===== src/rtl/quad_error_sense.sv =====
// ---------------------------------------------------------------------------
// quad_error_sense
//
// Feedback front end of the motor position loop. Decodes a quadrature
// encoder (A/B) into a signed, saturating position count and, once every
// SAMPLE_DIV clocks, presents the saturated position error
// (setpoint - position) to the PID block together with a one-cycle strobe.
//
// Parameters
//   W          : error width minus one; e_out is W+1 bits signed
//   POS_W      : position counter width (signed); must exceed W
//   FILT_LEN   : consecutive stable cycles before an encoder level is
//                accepted (1..15)
//   SAMPLE_DIV : clocks per error sample (>= 2)
//
// Ports
//   clk       in   system clock, rising edge
//   reset     in   synchronous, active-high reset
//   enc_a     in   encoder channel A (asynchronous)
//   enc_b     in   encoder channel B (asynchronous)
//   zero      in   synchronous position clear (homing), wins over a step
//   setpoint  in   signed target position, sampled on the sample tick
//   e_out     out  signed saturated error, held between ticks
//   e_valid   out  one-cycle pulse when e_out updates
//   position  out  signed current count
//   dir       out  direction of last valid step (1 = up)
//   illegal   out  one-cycle pulse on an A/B transition that skips a state
//   err_cnt   out  saturating count of illegal transitions
// ---------------------------------------------------------------------------
module quad_error_sense #(
    parameter int W          = 11,
    parameter int POS_W      = 16,
    parameter int FILT_LEN   = 2,
    parameter int SAMPLE_DIV = 1000
) (
    input  logic                    clk,
    input  logic                    reset,
    input  logic                    enc_a,
    input  logic                    enc_b,
    input  logic                    zero,
    input  logic signed [POS_W-1:0] setpoint,
    output logic signed [W:0]       e_out,
    output logic                    e_valid,
    output logic signed [POS_W-1:0] position,
    output logic                    dir,
    output logic                    illegal,
    output logic [7:0]              err_cnt
);

    localparam int FCNT_W = 4;
    localparam int DIV_W  = $clog2(SAMPLE_DIV);

    // The filter accepts a level on the cycle its run length would reach
    // FILT_LEN, so the counter's terminal value is FILT_LEN-1.
    localparam logic [FCNT_W-1:0] FILT_TERM = FCNT_W'(FILT_LEN - 1);
    localparam logic [DIV_W-1:0]  DIV_TERM  = DIV_W'(SAMPLE_DIV - 1);

    localparam logic signed [POS_W-1:0] POS_MAX = {1'b0, {(POS_W-1){1'b1}}};
    localparam logic signed [POS_W-1:0] POS_MIN = {1'b1, {(POS_W-1){1'b0}}};
    localparam logic signed [POS_W-1:0] POS_ONE = POS_W'(1);

    localparam logic signed [W:0] ERR_MAX = {1'b0, {W{1'b1}}};
    localparam logic signed [W:0] ERR_MIN = {1'b1, {W{1'b0}}};

    // Error limits widened to the subtraction width for comparison.
    localparam logic signed [POS_W:0] ERR_MAX_X = (POS_W+1)'((2**W) - 1);
    localparam logic signed [POS_W:0] ERR_MIN_X = (POS_W+1)'(-(2**W));

    // -----------------------------------------------------------------------
    // Saturating arithmetic helpers
    // -----------------------------------------------------------------------
    function automatic logic signed [POS_W-1:0] pos_inc(
        input logic signed [POS_W-1:0] p
    );
        return (p == POS_MAX) ? p : p + POS_ONE;
    endfunction

    function automatic logic signed [POS_W-1:0] pos_dec(
        input logic signed [POS_W-1:0] p
    );
        return (p == POS_MIN) ? p : p - POS_ONE;
    endfunction

    function automatic logic signed [W:0] sat_err(
        input logic signed [POS_W:0] d
    );
        if (d > ERR_MAX_X) begin
            return ERR_MAX;
        end else if (d < ERR_MIN_X) begin
            return ERR_MIN;
        end else begin
            return $signed(d[W:0]);
        end
    endfunction

    function automatic logic [7:0] cnt_inc_sat(input logic [7:0] c);
        return (c == 8'hFF) ? c : c + 8'd1;
    endfunction

    // -----------------------------------------------------------------------
    // Stage p0/p1: two-flop synchronizers on the asynchronous pins
    // -----------------------------------------------------------------------
    logic a_sync_p0, a_sync_p1;
    logic b_sync_p0, b_sync_p1;

    always_ff @(posedge clk) begin
        if (reset) begin
            a_sync_p0 <= 1'b0;
            a_sync_p1 <= 1'b0;
            b_sync_p0 <= 1'b0;
            b_sync_p1 <= 1'b0;
        end else begin
            a_sync_p0 <= enc_a;
            a_sync_p1 <= a_sync_p0;
            b_sync_p0 <= enc_b;
            b_sync_p1 <= b_sync_p0;
        end
    end

    // -----------------------------------------------------------------------
    // Level filter: a channel's accepted level changes only after the
    // synchronized level has disagreed with it for FILT_LEN straight cycles.
    // Any agreeing cycle restarts the run, so short glitches vanish.
    // -----------------------------------------------------------------------
    logic [FCNT_W-1:0] a_fcnt, b_fcnt;
    logic              a_filt, b_filt;

    always_ff @(posedge clk) begin
        if (reset) begin
            a_fcnt <= '0;
            a_filt <= 1'b0;
        end else if (a_sync_p1 == a_filt) begin
            a_fcnt <= '0;
        end else if (a_fcnt == FILT_TERM) begin
            a_filt <= a_sync_p1;
            a_fcnt <= '0;
        end else begin
            a_fcnt <= a_fcnt + 1'b1;
        end
    end

    always_ff @(posedge clk) begin
        if (reset) begin
            b_fcnt <= '0;
            b_filt <= 1'b0;
        end else if (b_sync_p1 == b_filt) begin
            b_fcnt <= '0;
        end else if (b_fcnt == FILT_TERM) begin
            b_filt <= b_sync_p1;
            b_fcnt <= '0;
        end else begin
            b_fcnt <= b_fcnt + 1'b1;
        end
    end

    // -----------------------------------------------------------------------
    // Stage p2: x4 decode of previous vs. current filtered state.
    // State is written {B,A}, so the up sequence 00-01-11-10 is A leading B.
    // -----------------------------------------------------------------------
    logic [1:0] ab_cur, ab_prev;
    logic       up_c, dn_c, bad_c;
    logic       up_p2, dn_p2, bad_p2;

    assign ab_cur = {b_filt, a_filt};

    always_comb begin
        up_c  = 1'b0;
        dn_c  = 1'b0;
        bad_c = 1'b0;
        case ({ab_prev, ab_cur})
            4'b00_01, 4'b01_11, 4'b11_10, 4'b10_00: up_c  = 1'b1;
            4'b00_10, 4'b10_11, 4'b11_01, 4'b01_00: dn_c  = 1'b1;
            4'b00_11, 4'b11_00, 4'b01_10, 4'b10_01: bad_c = 1'b1;
            default: ;
        endcase
    end

    always_ff @(posedge clk) begin
        if (reset) begin
            ab_prev <= 2'b00;
            up_p2   <= 1'b0;
            dn_p2   <= 1'b0;
            bad_p2  <= 1'b0;
        end else begin
            ab_prev <= ab_cur;
            up_p2   <= up_c;
            dn_p2   <= dn_c;
            bad_p2  <= bad_c;
        end
    end

    // -----------------------------------------------------------------------
    // Stage p3: position counter, direction and error bookkeeping.
    // zero drops a coincident step but leaves dir/err_cnt to the decoder.
    // -----------------------------------------------------------------------
    always_ff @(posedge clk) begin
        if (reset) begin
            position <= '0;
            dir      <= 1'b0;
            illegal  <= 1'b0;
            err_cnt  <= 8'd0;
        end else begin
            illegal <= bad_p2;
            if (bad_p2) begin
                err_cnt <= cnt_inc_sat(err_cnt);
            end
            if (up_p2) begin
                dir <= 1'b1;
            end else if (dn_p2) begin
                dir <= 1'b0;
            end
            if (zero) begin
                position <= '0;
            end else if (up_p2) begin
                position <= pos_inc(position);
            end else if (dn_p2) begin
                position <= pos_dec(position);
            end
        end
    end

    // -----------------------------------------------------------------------
    // Sample divider and error register. The subtraction reads the position
    // register before this cycle's update, so a tick that coincides with a
    // step or with zero sees the old count. One extra bit keeps the
    // difference exact before it is clamped to the error range.
    // -----------------------------------------------------------------------
    logic [DIV_W-1:0]        div_cnt;
    logic signed [POS_W:0]   diff_c;

    assign diff_c = $signed({setpoint[POS_W-1], setpoint})
                  - $signed({position[POS_W-1], position});

    always_ff @(posedge clk) begin
        if (reset) begin
            div_cnt <= '0;
            e_valid <= 1'b0;
            e_out   <= '0;
        end else if (div_cnt == DIV_TERM) begin
            div_cnt <= '0;
            e_valid <= 1'b1;
            e_out   <= sat_err(diff_c);
        end else begin
            div_cnt <= div_cnt + 1'b1;
            e_valid <= 1'b0;
        end
    end

endmodule


===== config.mk =====
export PLATFORM = ihp-sg13g2
export DESIGN_NAME = quad_error_sense
export DESIGN_NICKNAME = d
export VERILOG_FILES = /design/src/rtl/quad_error_sense.sv
export SDC_FILE = /design/constraint.sdc
export NUM_CORES = 1
export LEC_CHECK = 0
export CORE_MARGIN = 25
export CORE_UTILIZATION = 50
export CTS_BUF_LIST = sg13g2_buf_4 sg13g2_buf_8 sg13g2_buf_16
export CTS_CLUSTER_DIAMETER = 150
export DETAILED_ROUTE_END_ITERATION = 12
export DONT_BUFFER_PORTS = 1
export PLACE_DENSITY = 0.67
export SYNTH_ARGS = -nofsm -noshare
export SYNTH_HDL_FRONTEND = slang
export SYNTH_SLANG_ARGS = --single-unit

===== constraint.sdc =====
create_clock -name clk -period 2.4 [get_ports clk]
set_input_delay 0.6 -clock clk [delete_from_list [all_inputs] [get_ports clk]]
set_output_delay 0.6 -clock clk [all_outputs]
set_load 0.02 [all_outputs]

==> summary.txt <==
Outcome
  • Status: finished, violations left
  • Failing checks: max-fanout violations

Worst setup path
  • Cell mode on critical path: nand4_1
  • WP data required: 2.73 ns
  • CP arrival: 2.47 ns
  • Setup crit start kind: flip-flop
  • Setup slack, reg-to-reg: between 0.2 and 0.3 ns
  • CP max FO: 8
  • Worst-path cell chain: buf_1, xnor2_1, nor2b_1, and2_1, a221oi_1, nor4_1, nand4_1, nand3_1, nand4_1, buf_2, a21oi_2
  • Max incr delay on CP: ~0.26 ns
  • Critical path class: flip-flop to flip-flop
  • Critical-path top delay cell: buf_1
  • Worst Setup End Kind: flip-flop

GRT
  • Initial antenna violation count: 0
  • Global-route wire length before repair: 25,980 um
  • Largest net degree at the start of global routing: 26
  • Vias in the first global route: just over 4,000
  • Global route overflow: 0
  • GRT Overall Usage: 0.06788

STA
  • Slew Limit Fails: 0
  • RSZ-0062 raised after global routing: no
  • Worst slew pin tran: 0.3239 ns
  • Final setup violation count: 0
  • Headroom to the max-slew limit: 0.8708
  • Final Critical Period: between 2 and 2.5 ns
  • Max-fanout violation count: 1
  • F_max: roughly 470 MHz
  • Final Hold Viols: 0
  • Clk_skew: slightly below 0.009 ns
  • Final Cycle Share: 0.8918
  • PnR worst setup slack: 0.2596 ns

Cells and area
  • Nets: around 700
  • Fill cells: 919
  • Leading cell type in the layout, fill and taps excluded: nor2_1
  • Final std cells w/o fill: a little under 700
  • Share of cells above drive strength 1: 0.05095
  • Ant. Diodes: 0
  • Post-route cell area: about 9700 um^2
  • Commonest cells after routing, fill and taps aside: nor2_1, dfrbpq_1, tiehi
  • Area Growth Syn to Fin: 14.54%

Routing
  • Via-to-Cell Ratio: between 6 and 7
  • DR pass1 iterations: 4
  • Vias post-DR: 4,133
  • DRT iter0 DRCs: between 200 and 250
  • Wirelength per Cell: between 20 and 25 um
  • DRT Wirelength: approximately 16,000 um
  • Wire length on Metal2: roughly 8600 um
  • DRC: 0
  • WL Metal3: 7005 um
  • Wire length on Metal4: approximately 500 um
  • Post-detailed-route count of antenna-violating nets: 0

CTS
  • CTS Buffer Depth: 2
  • # resized after CTS: 0
  • Root Buffer: buf_4
  • Hold buffer count at CTS: 0
  • TritonCTS Buffers: 17
  • H-Tree Depth: 4
  • Clk sinks: slightly below 70
  • CTS tree: built
  • Worst-path clk slew: about 0.040 ns
  • Worst skew pair latency: around 0.45 ns
  • Post-CTS Setup Bufs: 0

Placed design
  • Placed cell count: roughly 660
  • PortBufs: 0
  • Dpl cell area: 8901 um^2
  • Post-Place Worst Slack: -0.01273 ns
  • HPWL Detailed: between 10,000 and 15,000 um
  • Final GP Congestion: 0.5080

Power
  • Peak supply drop: between 4 and 5 mV
  • Internal power: between 2 and 3 mW
  • Logic pwr share: 0.042
  • PD cells: between 300 and 400 nW/um^2
  • Leakage: between 400 and 500 nW
  • Total power: between 3 and 4 mW
  • Clock Power Share: 0.463
  • Seq pwr share: 0.496
  • Switching share of power: 0.1594
  • P_sw: between 0.4 and 0.5 mW

Yosys
  • FF+latch count, synth: 68
  • Mapped cell area: 8475 um^2
  • Register area share after synthesis: 0.3931
  • Yosys cell types: 36
  • Cells after Synth: a little under 600
  • Yosys warning count: 1
  • Mean Syn Cell Area: between 10 and 15 um^2

Die
  • CORE AREA: 16,660 um^2
  • # rows: 34
  • Initial core utilization: 0.5088
  • Tapcell Cnt: 0
  • Die area: roughly 32,000 um^2
  • IO Pins: 60
  • Die height: about 180 um
  • Die width: 180.2 um

Flow run
  • Max Cap Viol: 0

Worst hold path
  • Worst Hold Class: input port to flip-flop
-- layer usage --
metal	global-route usage	vias up	part of all wire
Metal1	-	2177	-
Metal3	0.1055	111	0.44
Metal5	0	-	0
Metal4	0.0002702	0	0.031
Metal2	0.1732	1845	0.53
-- cells in the mapped netlist --
cell type | instances | area (um^2)
a21oi_2 | 11 | 159.7
xnor2_1 | 40 | 580.6
inv_1 | 20 | 108.9
buf_8 | 3 | 70.76
or2_1 | 5 | 45.36
a21o_1 | 5 | 63.50
and3_1 | 3 | 38.10
a221oi_1 | 9 | 130.6
tiehi | 1 | 7.258
nor4_2 | 1 | 21.77
nor2_2 | 1 | 10.89
and4_1 | 1 | 14.52
nor2b_1 | 26 | 235.9
nand2b_1 | 16 | 145.2
or3_1 | 5 | 63.50
buf_1 | 27 | 196.0
nand3b_1 | 3 | 38.10
nand2_1 | 45 | 326.6
nor3_1 | 17 | 154.2
mux2_1 | 8 | 145.2
nand4_1 | 22 | 239.5
or4_2 | 1 | 16.33
nand3_1 | 31 | 281.2
a21oi_1 | 32 | 290.3
a22oi_1 | 4 | 43.39
or4_1 | 4 | 58.06
nor4_1 | 13 | 141.5
nand2b_2 | 1 | 14.52
buf_4 | 3 | 43.55
nor2_1 | 82 | 595.1
nor2b_2 | 2 | 25.40
and2_1 | 9 | 81.65
o21ai_1 | 38 | 344.7
xor2_1 | 24 | 348.4
dfrbpq_1 | 68 | 3331
buf_2 | 7 | 63.50
-- critical path: cells and delay by family (launching register included) --
family | cells | cell delay (ns)
buffers and inverters | 2 | 0.45
AND/OR/NAND/NOR | 6 | 0.98
XOR/XNOR | 1 | 0.21
flip-flops | 1 | 0.21
AO/OA/AOI/OAI | 2 | 0.19
-- cell families (layout without fill, tap and decap cells) --
| group | Yosys count | count (layout) | share of synthesized area |
|---|---|---|---|
| xor+xnor | 64 | 64 | 0.1096 |
| flops | 68 | 68 | 0.3931 |
| mux | 8 | 8 | 0.01713 |
| compound gates | 99 | 99 | 0.1218 |
| simple gates | 288 | 288 | 0.3006 |
| buf+inv | 60 | 92 | 0.05695 |
| other cells | 1 | 68 | 0.0008564 |
-- flip-flops by register name (all words and copies together), names as in the netlist --
| signal | flops |
|---|---|
| a_fcnt | 4 |
| a_sync_p0 | 1 |
| dir | 1 |
| bad_p2 | 1 |
| b_sync_p1 | 1 |
| illegal | 1 |
| err_cnt | 8 |
| a_filt | 1 |
| dn_p2 | 1 |
| b_fcnt | 4 |
| e_out | 12 |
| b_sync_p0 | 1 |
| ab_prev | 2 |
| position | 16 |
| div_cnt | 10 |
| b_filt | 1 |
| e_valid | 1 |
| a_sync_p1 | 1 |
| up_p2 | 1 |
-- layout make-up --
cell class                 count  area, um^2  share of cell area
timing repair buffer          43       313.9             0.03234
inverter                      20       108.9             0.01121
clock buffer                  17       740.3             0.07626
tie                           68       493.5             0.05084
clock inverter                12       65.32            0.006729
sequential                    68        3331              0.3432
multi-input combinational    459        4654              0.4794
-- final timing paths --
check / startpoint / to / depth (start not counted)
setup / recovery: position[4] / e_out[1] / 11
setup reg to reg: position[4] / e_out[1] / 11
hold / removal: reset / err_cnt[4] / 1
hold reg to reg: b_sync_p0 / b_sync_p1 / 1
-- power by group through the flow --
| stage | logic (mW) | registers [mW] | clock network [mW] |
|---|---|---|---|
| after global routing | 0.148 | 1.55 | 1.53 |
| after global placement | 0.125 | 1.57 | 0 |
| after floorplan | 0.111 | 1.56 | 0 |
| final | 0.130 | 1.55 | 1.44 |
| after CTS | 0.128 | 1.55 | 1.48 |
| after detailed placement | 0.128 | 1.57 | 0 |
-- metrics by stage --
stage           TNS, ns    util  hold WS, ns
5_1_grt               0  0.5828       0.1740
3_3_place_gp          0  0.5344       0.2468
3_5_place_dp   -0.06295  0.5344       0.2510
4_1_cts               0  0.5828       0.1787
2_1_floorplan         0       -       0.2464
6_report              0  0.5828       0.1991
Power figures use the tool's default switching activity.
